File: src/rtl/fifo_drain_pkg.sv
// Shared widths and FSM state type for the FIFO drain serializer.
package fifo_drain_pkg;

    localparam int unsigned WORD_W         = 32;
    localparam int unsigned BYTE_W         = 8;
    localparam int unsigned BYTES_PER_WORD = 4;
    localparam int unsigned IDX_W          = $clog2(BYTES_PER_WORD);

    typedef enum logic [1:0] {
        IDLE = 2'd0,
        REQ  = 2'd1,
        WAIT = 2'd2,
        SEND = 2'd3
    } state_t;

endpackage

File: src/rtl/fifo_drain_serializer_word_byte_shifter.sv
// Holds one 32-bit word and presents it a byte at a time, LSB-first
// (BYTE_ORDER=0) or MSB-first (BYTE_ORDER=1).
module word_byte_shifter
    import fifo_drain_pkg::*;
#(
    parameter int unsigned BYTE_ORDER = 0
) (
    input  logic              clk,
    input  logic              reset,
    input  logic              load,
    input  logic              advance,
    input  logic [WORD_W-1:0] word,
    output logic [BYTE_W-1:0] cur_byte,
    output logic [IDX_W-1:0]  index
);

    logic [WORD_W-1:0] sr;

    // The byte on show is always at a fixed end of the register; advancing shifts the next one in.
    always_ff @(posedge clk or negedge reset) begin
        if (!reset) begin
            sr    <= '0;
            index <= '0;
        end else if (load) begin
            sr    <= word;
            index <= '0;
        end else if (advance) begin
            index <= index + 1'b1;
            if (BYTE_ORDER == 0) begin
                sr <= {{BYTE_W{1'b0}}, sr[WORD_W-1:BYTE_W]};
            end else begin
                sr <= {sr[WORD_W-BYTE_W-1:0], {BYTE_W{1'b0}}};
            end
        end
    end

    assign cur_byte = (BYTE_ORDER == 0) ? sr[BYTE_W-1:0] : sr[WORD_W-1 -: BYTE_W];

endmodule

File: src/rtl/fifo_drain_serializer.sv
// Drains 32-bit words from an upstream FIFO and emits them as 4 bytes on a
// valid/ready stream. Optional parity output enabled by `define SER_PARITY_EN.
module fifo_drain_serializer
    import fifo_drain_pkg::*;
#(
    parameter int unsigned BYTE_ORDER = 0,
    parameter int unsigned CNT_W      = 16
) (
    input  logic              clk,
    input  logic              reset,
    input  logic              fifo_data_avail_i,
    input  logic              fifo_empty_i,
    input  logic              fifo_flush_i,
    input  logic [WORD_W-1:0] fifo_rd_data_i,
    output logic              fifo_rd_valid_o,
    input  logic              abort_i,
    input  logic              out_ready_i,
    output logic              out_valid_o,
    output logic [BYTE_W-1:0] out_data_o,
    output logic              out_last_o,
    output logic              busy_o,
`ifdef SER_PARITY_EN
    output logic              out_parity_o,
`endif
    output logic [CNT_W-1:0]  word_count_o
);

    state_t            state;
    state_t            next_state;
    logic              armed;
    logic              load;
    logic              advance;
    logic              word_done;
    logic              last_byte;
    logic [BYTE_W-1:0] cur_byte;
    logic [IDX_W-1:0]  index;

    // armed holds off the first read for one edge after reset release.
    always_ff @(posedge clk or negedge reset) begin
        if (!reset) begin
            state <= IDLE;
            armed <= 1'b0;
        end else begin
            state <= next_state;
            armed <= 1'b1;
        end
    end

    always_ff @(posedge clk or negedge reset) begin
        if (!reset) begin
            word_count_o <= '0;
        end else if (word_done) begin
            word_count_o <= word_count_o + 1'b1;
        end
    end

    assign last_byte = (index == IDX_W'(BYTES_PER_WORD - 1));

    // Abort takes priority over every handshake, including the last byte.
    always_comb begin
        next_state = state;
        load       = 1'b0;
        advance    = 1'b0;
        word_done  = 1'b0;
        case (state)
            IDLE: begin
                if (armed && fifo_data_avail_i && !fifo_empty_i && !fifo_flush_i) begin
                    next_state = REQ;
                end
            end
            REQ: begin
                next_state = WAIT;
            end
            WAIT: begin
                if (abort_i) begin
                    next_state = IDLE;
                end else begin
                    load       = 1'b1;
                    next_state = SEND;
                end
            end
            SEND: begin
                if (abort_i) begin
                    next_state = IDLE;
                end else if (out_ready_i) begin
                    advance = 1'b1;
                    if (last_byte) begin
                        word_done  = 1'b1;
                        next_state = IDLE;
                    end
                end
            end
            default: begin
                next_state = IDLE;
            end
        endcase
    end

    word_byte_shifter #(
        .BYTE_ORDER (BYTE_ORDER)
    ) u_shifter (
        .clk      (clk),
        .reset    (reset),
        .load     (load),
        .advance  (advance),
        .word     (fifo_rd_data_i),
        .cur_byte (cur_byte),
        .index    (index)
    );

    assign fifo_rd_valid_o = (state == REQ);
    assign busy_o          = (state != IDLE);
    assign out_valid_o     = (state == SEND);
    assign out_data_o      = out_valid_o ? cur_byte : '0;
    assign out_last_o      = out_valid_o & last_byte;

`ifdef SER_PARITY_EN
    assign out_parity_o = ^out_data_o;
`endif

endmodule

File: config.mk
export PLATFORM = ihp-sg13g2
export DESIGN_NAME = fifo_drain_serializer
export DESIGN_NICKNAME = d
export VERILOG_FILES = /design/src/rtl/fifo_drain_pkg.sv /design/src/rtl/fifo_drain_serializer_word_byte_shifter.sv /design/src/rtl/fifo_drain_serializer.sv
export SDC_FILE = /design/constraint.sdc
export NUM_CORES = 1
export LEC_CHECK = 0
export BUFFER_PORTS_ARGS = -buffer_cell sg13g2_buf_4
export CORE_ASPECT_RATIO = 1.1
export CORE_MARGIN = 25
export CORE_UTILIZATION = 54
export CTS_CLUSTER_SIZE = 5
export DETAILED_ROUTE_END_ITERATION = 8
export GPL_ROUTABILITY_DRIVEN = 0
export PLACE_DENSITY_LB_ADDON = 0.12
export REMOVE_ABC_BUFFERS = 1
export SYNTH_ARGS = -nofsm -noshare
export SYNTH_HDL_FRONTEND = slang
export SYNTH_SLANG_ARGS = --single-unit
File: constraint.sdc
create_clock -name clk -period 1.4 [get_ports clk]
set_clock_uncertainty 0.2 [all_clocks]
set_input_delay 0.07 -clock clk [delete_from_list [all_inputs] [get_ports clk]]
set_output_delay 0.07 -clock clk [all_outputs]
set_load 0.05 [all_outputs]
-- After elaboration in Yosys (flattened, before gate mapping)
Index checks and enable logic that the tools add are counted.
- register bits: 53
- input port bits: 39
- output and inout bits: 28
- logic and storage cells: 44
- add/subtract/negate cells: 2
- eq/ne operators: 7
- muxes and demuxes: 20
- bitwise logic cells: 1
- reduce and logical (&&, ||, !) cells: 9
- operators with widths (operator ; number):
    32-bit 2-to-1 mux ; 2
    16-bit by 1-bit adder with 16-bit output (second input constant) ; 1
    2-bit 2-to-1 mux ; 7
    1-bit 2-to-1 mux ; 9
    8-bit 2-to-1 mux ; 1
    2-bit case mux with 4 select lines ; 1
    2-bit equality test (second input constant) ; 3
    2-bit nonzero test ; 2
    1-bit logical AND ; 3
    3-bit by 2-bit != test with 1-bit output (second input constant) ; 1
    3-bit != test (second input constant) ; 1
    3-bit AND reduction ; 1
    2-bit by 1-bit adder with 2-bit output (second input constant) ; 1
    2-bit by 1-bit equality test with 1-bit output (second input constant) ; 1
    1-bit zero test ; 2
    2-bit zero test ; 1
    2-bit != test (second input constant) ; 1
    1-bit AND ; 1

-- Depth between registers and ports, before layout
Gate-level depths: netlist of run 1.
- depth in word-level cells: 5
- mapped depth: 7
- mapped depth without buffers: 4

-- Hierarchy
A second synthesis of run 1 with hierarchy kept.
- cells, all modules: 264
- area total of the unflattened synthesis: 4824.5 µm²
- modules (own cells, without submodules) (module ; instances ; cells an instance ; area an instance (µm²)):
    word_byte_shifter ; 1 ; 181 ; 3226.0
    fifo_drain_serializer ; 1 ; 83 ; 1598.5

-- Worst setup path after synthesis of run 1
OpenSTA, ideal clock, no wires.
- path type: register to register
- from: reg word_count_o[2]
- to: reg word_count_o[15]
- setup time: 0.129 ns
- arrival: 1.113 ns
- required time: 1.071 ns
- setup slack: -0.042 ns
- cell stages (with the launch flop): 6
- path buffers: 1
- period minus slack after synthesis: 1.442 ns
- cell sequence: dfrbpq_1 -> nand2_1 -> or4_1 -> buf_4 -> nor4_1 -> xor2_1
- longest elaborated chain between the ends: 1
- RTL lines (element ; RTL line ; text):
    start: declaration ; fifo_drain_serializer.sv:25 ; output logic [CNT_W-1:0] word_count_o
    start signal: assignment ; fifo_drain_serializer.sv:53 ; word_count_o <= word_count_o + 1'b1;
    16-bit by 1-bit adder with 16-bit output ; fifo_drain_serializer.sv:53 ;
Every way passes these cells.
A chain may end at the register's enable or synchronous reset.

-- Worst setup path after layout of run 1
- from: in out_ready_i
- to: reg u_shifter.sr[17]
- longest elaborated chain between the ends: 4
- RTL lines (element ; RTL line ; text):
    start: declaration ; fifo_drain_serializer.sv:17 ; input logic out_ready_i,
    1-bit 2-to-1 mux ; fifo_drain_serializer.sv:85 ; end else if (out_ready_i) begin
    1-bit 2-to-1 mux ; fifo_drain_serializer.sv:83 ; if (abort_i) begin
    1-bit 2-to-1 mux ; fifo_drain_serializer.sv:65 ; case (state)
    2-bit nonzero test (no source line) ; - ;
    end signal: assignment ; fifo_drain_serializer_word_byte_shifter.sv:25 ; sr <= word;
    end signal: assignment ; fifo_drain_serializer_word_byte_shifter.sv:30 ; sr <= {{BYTE_W{1'b0}}, sr[WORD_W-1:BYTE_W]};
    end signal: assignment ; fifo_drain_serializer_word_byte_shifter.sv:32 ; sr <= {sr[WORD_W-BYTE_W-1:0], {BYTE_W{1'b0}}};
    end: declaration ; fifo_drain_serializer_word_byte_shifter.sv:17 ; logic [WORD_W-1:0] sr;
Every way passes these cells.

==> reports/metrics.json, run 1 <==
{
  "swShare": {"value": 20.5, "unit": "%"},
  "dr.pass1.iters": {"value": 4},
  "clkSinkCount": {"value": 53},
  "clockRootBuffer": {"value": "buf_4"},
  "synthesis.instances": {"value": 213},
  "number_of_max_fanout_violations_in_the_final_report": {"value": 0},
  "worst_setup_end_kind": {"value": "register"},
  "yosys.area.top_type": {"value": "dfrbpq_1"},
  "synth.ff_latch_count": {"value": 53},
  "seq_power_share": {"value": 62.1, "unit": "%"},
  "synthTopCellsByCount": {"value": "dfrbpq_1, mux2_1, inv_1"},
  "die_h": {"value": 147, "unit": "um"},
  "holdCritPathClass": {"value": "in2reg"},
  "avgRoutedWirePerCell": {"value": 26.6, "unit": "um"},
  "crit_fanout": {"value": 6},
  "final_area": {"value": 6520, "unit": "um2"},
  "well_tap_count": {"value": 0},
  "drt.antenna.violating_nets": {"value": 0},
  "dpl-instance-area": {"value": 5730, "unit": "um2"},
  "run_status": {"value": "finished clean"},
  "setup-violations-final": {"value": 0},
  "hold_ws": {"value": 0.000707, "unit": "ns"},
  "layout-area-overhead-vs-synth": {"value": 41.6, "unit": "%"},
  "row_count": {"value": 25},
  "wl_metal2": {"value": 5630, "unit": "um"},
  "wl_metal4": {"value": 317, "unit": "um"},
  "initial_utilization": {"value": 55.8, "unit": "%"},
  "dr.first_iter.drc_count": {"value": 144},
  "synth.distinct_cells": {"value": 29},
  "synth_top_area_share": {"value": 56.4, "unit": "%"},
  "ctsLongestPathBuffers": {"value": 2},
  "grt_first_pass_wirelength": {"value": 14900, "unit": "um"},
  "antenna-diode-count": {"value": 0},
  "max_slew_margin": {"value": 90.9, "unit": "%"},
  "die_footprint": {"value": 20300, "unit": "um2"},
  "ctsHtreeMaxLevel": {"value": 3},
  "die_x": {"value": 138, "unit": "um"},
  "netlist_area": {"value": 4600, "unit": "um2"},
  "grt_pass1_vias": {"value": 2176},
  "timing_worst_setup_path_type": {"value": "in2reg"},
  "tritoncts": {"value": "built"},
  "drt_wl_total": {"value": 9420, "unit": "um"},
  "grt_setup_unrepaired": {"value": "no"},
  "route.vias.total": {"value": 1972},
  "largest_net_degree_at_the_start_of_global_routing": {"value": 9},
  "core-area": {"value": 8260, "unit": "um2"},
  "fmax": {"value": 0.737, "unit": "GHz"},
  "postSynthAreaPerCell": {"value": 21.6, "unit": "um2"},
  "timing.final.crit_period": {"value": 1.36, "unit": "ns"},
  "power.net_switching": {"value": 0.000926, "unit": "W"},
  "number_of_i_o_port_buffers": {"value": 66},
  "final_hold_viol_count": {"value": 0},
  "initial_antenna_violation_count": {"value": 0},
  "max-vdd-ir-drop": {"value": 8010, "unit": "uV"},
  "place.detailed.hpwl": {"value": 6780, "unit": "um"},
  "maxUsedRoutingLayer": {"value": "Metal4"},
  "p_comb_share": {"value": 25.8, "unit": "%"},
  "routed_via_density": {"value": 5.57},
  "clock_slew_at_the_register_clock_pins_of_the_worst_setup_and_hold_paths": {"value": 0.05, "unit": "ns"},
  "startpoint_type": {"value": "primary input"},
  "p_int": {"value": 0.00359, "unit": "W"},
  "synth-seq-area-share": {"value": 56.4, "unit": "%"},
  "cts_setup_buffers": {"value": 0},
  "pin_count": {"value": 67},
  "post-synth-top-count-cell": {"value": "dfrbpq_1"},
  "leakage_dissipation": {"value": 170, "unit": "nW"},
  "reg2reg_setup_slack": {"value": 0.07, "unit": "ns"},
  "main_area_contributors_after_synthesis": {"value": "dfrbpq_1, mux2_1, xor2_1"},
  "drt_drc_violations_left": {"value": 0},
  "route.metal3.wl": {"value": 3470, "unit": "um"},
  "timing.final.crit_share": {"value": 96.9, "unit": "%"},
  "critical_path_required": {"value": 1.32, "unit": "ns"},
  "report.final.slew_viol_count": {"value": 0},
  "cts-buffers-inserted": {"value": 9},
  "globalRoute.totalOverflow": {"value": 0},
  "final_layout_size_suffix_gt1_share": {"value": 27.4, "unit": "%"},
  "grt_usage": {"value": 6.60, "unit": "%"},
  "max_cap_violations": {"value": 0},
  "power.density": {"value": 693, "unit": "nW/um2"},
  "clockPowerShare": {"value": 12.2, "unit": "%"},
  "yosysWarnings": {"value": 1},
  "clkLatencyLatePin": {"value": 0.23, "unit": "ns"},
  "tightest_slew": {"value": 0.229, "unit": "ns"},
  "num-nets-final": {"value": 392},
  "critical_path_arrival": {"value": 1.27, "unit": "ns"},
  "commonest_register_cell_after_synthesis": {"value": "dfrbpq_1"}
}
[metrics by stage]
step           total power [W]  util, %  std cells  TNS [ns]  setup slack (ns)
4_1_cts                0.00449     78.6        354         0            0.0344
2_1_floorplan          0.00355        -        202     -9.50            -0.365
5_1_grt                0.00473     79.0        354         0          0.000981
3_3_place_gp           0.00385     69.4        305         0            0.0827
3_5_place_dp           0.00388     69.4        305         0            0.0613
6_report               0.00452     79.0        354         0            0.0435
[area by class of cell]
| class | instances | area [um2] |
|---|---|---|
| multi-input cells | 132 | 1790 |
| clock inverters | 3 | 16.3 |
| tie cells | 1 | 7.26 |
| repair buffers | 140 | 1890 |
| fillers | 309 | 1740 |
| flip-flops and latches | 53 | 2600 |
| inverters | 16 | 87.1 |
| clock buffers | 9 | 131 |
[routing by layer]
layer / global-route usage [%] / vias to the layer above
Metal1: - / 1058
Metal3: 8.82 / 42
Metal5: 0 / -
Metal4: 0.157 / 0
Metal2: 18.6 / 872
[layout by cell type, fill, tap and decap left out, types with 2 or more instances in the layout]
| master | count |
|---|---|
| buf_4 | 79 |
| dfrbpq_1 | 53 |
| mux2_1 | 44 |
| dlygate4sd3_1 | 37 |
| buf_1 | 22 |
| inv_1 | 19 |
| a22oi_1 | 13 |
| nand2_1 | 10 |
| xor2_1 | 10 |
| buf_2 | 10 |
| and2_1 | 9 |
| o21ai_1 | 6 |
| xnor2_1 | 6 |
| nor2_1 | 5 |
| nor4_2 | 4 |
| nand2b_1 | 3 |
| nand4_1 | 3 |
| and4_1 | 3 |
| nor3_1 | 3 |
| a21oi_1 | 2 |
| nor2b_1 | 2 |
| nand3b_1 | 2 |
| nor3_2 | 2 |
[worst paths after layout]
path / end / depth (start not counted) / startpoint
hold reg to reg: word_count_o[15] / 1 / word_count_o[15]
setup / recovery: u_shifter.sr[17] / 7 / out_ready_i
hold / removal: word_count_o[2] / 4 / out_ready_i
max in group asynchronous: word_count_o[8] / 4 / reset
setup reg to reg: u_shifter.sr[17] / 5 / state[1]
min in group asynchronous: u_shifter.sr[30] / 2 / reset
[worst max-delay path, cell delays in order]
cell and delay, ns:
buf_4 0.07, dlygate4sd3_1 0.43, inv_1 0.09, a21oi_1 0.12
buf_2 0.15, buf_2 0.15, mux2_1 0.18
[cells by family (layout without fill, tap and decap cells)]
kind of cell	after synthesis	count (layout)	share of synthesized area [%]
and+or+nand+nor	51	51	11.8
buffers and inverters	27	168	4.65
xor gates and xnor gates	16	16	5.04
other	1	1	0.158
AOI/OAI and AO/OA	21	21	4.64
muxes	44	44	17.3
DFF	53	53	56.4
[power groups by stage]
stage               Sequential [W]  Clock (W)  Combinational [W]
global placement           0.00282          0            0.00103
CTS                        0.00280   0.000573            0.00112
global route               0.00284   0.000624            0.00127
finish                     0.00280   0.000549            0.00116
floorplan                  0.00280          0           0.000758
detailed placement         0.00283          0            0.00105
[state kept, by name, summed over array words and instances, names as in the netlist]
register	flops
u_shifter.index	2
u_shifter.sr	32
armed	1
state	2
word_count_o	16
[repair_timing]
item                       4_1_cts  5_1_grt
resized for setup                2        8
hold endpoints to repair        46        0
setup endpoints to repair        7       15
hold buffers                    37        0
pin swaps                        0        0
cloned                           0        0
No activity file was read; power rests on OpenSTA's default activity.
==> run 2: changes to the inputs <==
- PLACE_DENSITY_LB_ADDON: 0.12 -> 0.15
==> reports/metrics.json, run 2 (synthesis results as in run 1) <==
{
  "mostFrequentLayoutCells": {"value": "buf_4, dfrbpq_1, mux2_1"},
  "die_x": {"value": 138, "unit": "um", "change": "unchanged"},
  "crit_fanout": {"value": 8, "change": "+2"},
  "initial_antenna_violation_count": {"value": 0, "change": "unchanged"},
  "well_tap_count": {"value": 0, "change": "unchanged"},
  "critical_path_arrival": {"value": 1.24, "unit": "ns", "change": "-0.03 ns"},
  "ordered_cell_list_for_the_critical_path": {"value": "dlygate4sd3_1 -> buf_4 -> nor2b_1 -> nand4_1 -> buf_2 -> buf_4 -> nor4_1 -> xor2_1"},
  "final_hold_viol_count": {"value": 0, "change": "unchanged"},
  "number_of_i_o_port_buffers": {"value": 66, "change": "unchanged"},
  "ctsHtreeMaxLevel": {"value": 3, "change": "unchanged"},
  "setup-violations-final": {"value": 0, "change": "unchanged"},
  "grt_first_pass_wirelength": {"value": 14900, "unit": "um", "change": "about the same"},
  "route.vias.total": {"value": 2055, "change": "+4.2%"},
  "critPathMaxStageDelay": {"value": 0.36, "unit": "ns", "change": "-0.07 ns"},
  "startpoint_type": {"value": "primary input"},
  "max_slew_margin": {"value": 91.3, "unit": "%", "change": "+0.47 points"},
  "most_used_cell_along_the_critical_path": {"value": "buf_4"},
  "timing.final.crit_share": {"value": 95.4, "unit": "%", "change": "-1.5 points"},
  "pin_count": {"value": 67, "change": "unchanged"},
  "drt.antenna.violating_nets": {"value": 0, "change": "unchanged"},
  "final_area": {"value": 6640, "unit": "um2", "change": "+1.9%"},
  "drt_drc_violations_left": {"value": 0, "change": "unchanged"},
  "clkSinkCount": {"value": 53, "change": "unchanged"},
  "num-nets-final": {"value": 402, "change": "+2.6%"},
  "antenna-diode-count": {"value": 0, "change": "unchanged"},
  "max-vdd-ir-drop": {"value": 8770, "unit": "uV", "change": "+9.6%"},
  "drt_wl_total": {"value": 9460, "unit": "um", "change": "+0.44%"},
  "initial_utilization": {"value": 55.8, "unit": "%", "change": "unchanged"},
  "clockRootBuffer": {"value": "buf_4"},
  "cts-buffers-inserted": {"value": 9, "change": "unchanged"},
  "timing_worst_setup_path_type": {"value": "in2reg"},
  "crit_path_top_delay_cell": {"value": "dlygate4sd3_1"},
  "tightest_slew": {"value": 0.217, "unit": "ns", "change": "-0.0117 ns"},
  "dr.pass1.iters": {"value": 4, "change": "unchanged"},
  "run_status": {"value": "finished clean"},
  "reg2reg_depth": {"value": 6, "change": "+1"},
  "layout-area-overhead-vs-synth": {"value": 44.2, "unit": "%"},
  "largestRegisters": {"value": "u_shifter.sr x32, word_count_o x16"},
  "report.final.slew_viol_count": {"value": 0, "change": "unchanged"},
  "die_footprint": {"value": 20300, "unit": "um2", "change": "unchanged"},
  "leakage_dissipation": {"value": 164, "unit": "nW", "change": "-3.6%"},
  "largest_reg_flops": {"value": 32, "change": "unchanged"},
  "fmax": {"value": 0.749, "unit": "GHz", "change": "+1.6%"},
  "place.detailed.hpwl": {"value": 6920, "unit": "um", "change": "+2.0%"},
  "timing.final.crit_period": {"value": 1.34, "unit": "ns", "change": "-0.0210 ns"},
  "globalRoute.totalOverflow": {"value": 0, "change": "unchanged"},
  "largest_net_degree_at_the_start_of_global_routing": {"value": 9, "change": "unchanged"},
  "tritoncts": {"value": "built"},
  "core-area": {"value": 8260, "unit": "um2", "change": "unchanged"},
  "avgRoutedWirePerCell": {"value": 26.0, "unit": "um", "change": "-2.3%"},
  "grt_usage": {"value": 6.53, "unit": "%", "change": "-0.063 points"},
  "hold_ws": {"value": 0.0118, "unit": "ns", "change": "+0.0111 ns"},
  "final_layout_size_suffix_gt1_share": {"value": 26.6, "unit": "%", "change": "-0.75 points"},
  "clock_slew_at_the_register_clock_pins_of_the_worst_setup_and_hold_paths": {"value": 0.05, "unit": "ns", "change": "about the same"},
  "regMostFlops": {"value": "u_shifter.sr"},
  "max_cap_violations": {"value": 0, "change": "unchanged"},
  "dpl-instance-area": {"value": 5800, "unit": "um2", "change": "+1.2%"},
  "dr.first_iter.drc_count": {"value": 129, "change": "-10%"},
  "grt_setup_unrepaired": {"value": "no"},
  "power.density": {"value": 691, "unit": "nW/um2", "change": "-0.32%"},
  "die_h": {"value": 147, "unit": "um", "change": "unchanged"},
  "holdCritPathClass": {"value": "in2reg"},
  "clkLatencyLatePin": {"value": 0.23, "unit": "ns", "change": "about the same"},
  "grt_pass1_vias": {"value": 2176, "change": "unchanged"},
  "ctsLongestPathBuffers": {"value": 2, "change": "unchanged"},
  "most_common_cell_after_layout_fill_and_taps_aside": {"value": "buf_4"},
  "routed_via_density": {"value": 5.65, "change": "+1.3%"},
  "number_of_max_fanout_violations_in_the_final_report": {"value": 0, "change": "unchanged"},
  "holdPathStages": {"value": 4, "change": "unchanged"},
  "final.fill_count": {"value": 311, "change": "+0.65%"},
  "row_count": {"value": 25, "change": "unchanged"},
  "critical_path_required": {"value": 1.31, "unit": "ns", "change": "about the same"},
  "worst_setup_end_kind": {"value": "register"}
}
==> run 2: timing repair <==
action,4_1_cts,5_1_grt
setup buffers,0,6
hold buffers,38,0
cloned,0,0
resized for setup,1,3
setup endpoints to repair,7,30
endpoints found under the hold margin,51,0
pin swaps,0,3
==> run 2: final timing paths <==
check,start,slack (ns),end
min in group asynchronous,reset,0.19,u_shifter.sr[30]
setup reg to reg,u_shifter.index[1],0.09,word_count_o[15]
setup / recovery,abort_i,0.06,word_count_o[15]
hold reg to reg,word_count_o[15],0.09,word_count_o[15]
hold / removal,out_ready_i,0.01,word_count_o[2]
max in group asynchronous,reset,0.35,word_count_o[6]
==> run 2: layout make-up <==
type                    count  area, um2  area share, %
inverters                  16       87.1           1.31
clock inverters             3       16.3          0.246
flip-flops and latches     53       2600           39.1
tie cells                   1       7.26          0.109
multi-input cells         132       1790           27.0
repair buffers            150       2010           30.3
clock buffers               9        131           1.97
==> run 2: where the power goes <==
part / internal [W] / switching [W]
clock network: 0.000244 / 0.000318
registers: 0.00265 / 0.000153
logic: 0.000739 / 0.000479
total: 0.00364 / 0.000950
==> run 2: critical path: cells and delay by family <==
family                    cells  cell delay, ns
and+or+nand+nor               3            0.37
buffers and inverters         4            0.65
xor gates and xnor gates      1            0.14
==> run 2: routing by layer <==
layer	wire length (um)	global-route usage (%)	up-vias
Metal3	3800	9.37	34
Metal1	-	-	1085
Metal2	5420	17.8	930
Metal5	19	0	-
Metal4	210	0	6
==> run 2: per-stage QoR <==
step | total power (W) | setup slack (ns) | std cells | setup TNS, ns | utilization (%)
4_1_cts | 0.00454 | 0.0106 | 358 | 0 | 79.6
3_5_place_dp | 0.00393 | 0.0392 | 308 | 0 | 70.2
5_1_grt | 0.00479 | 0.00355 | 364 | 0 | 80.5
2_1_floorplan | 0.00355 | -0.365 | 202 | -9.50 | -
3_3_place_gp | 0.00389 | 0.0676 | 308 | 0 | 70.2
6_report | 0.00459 | 0.0645 | 364 | 0 | 80.5
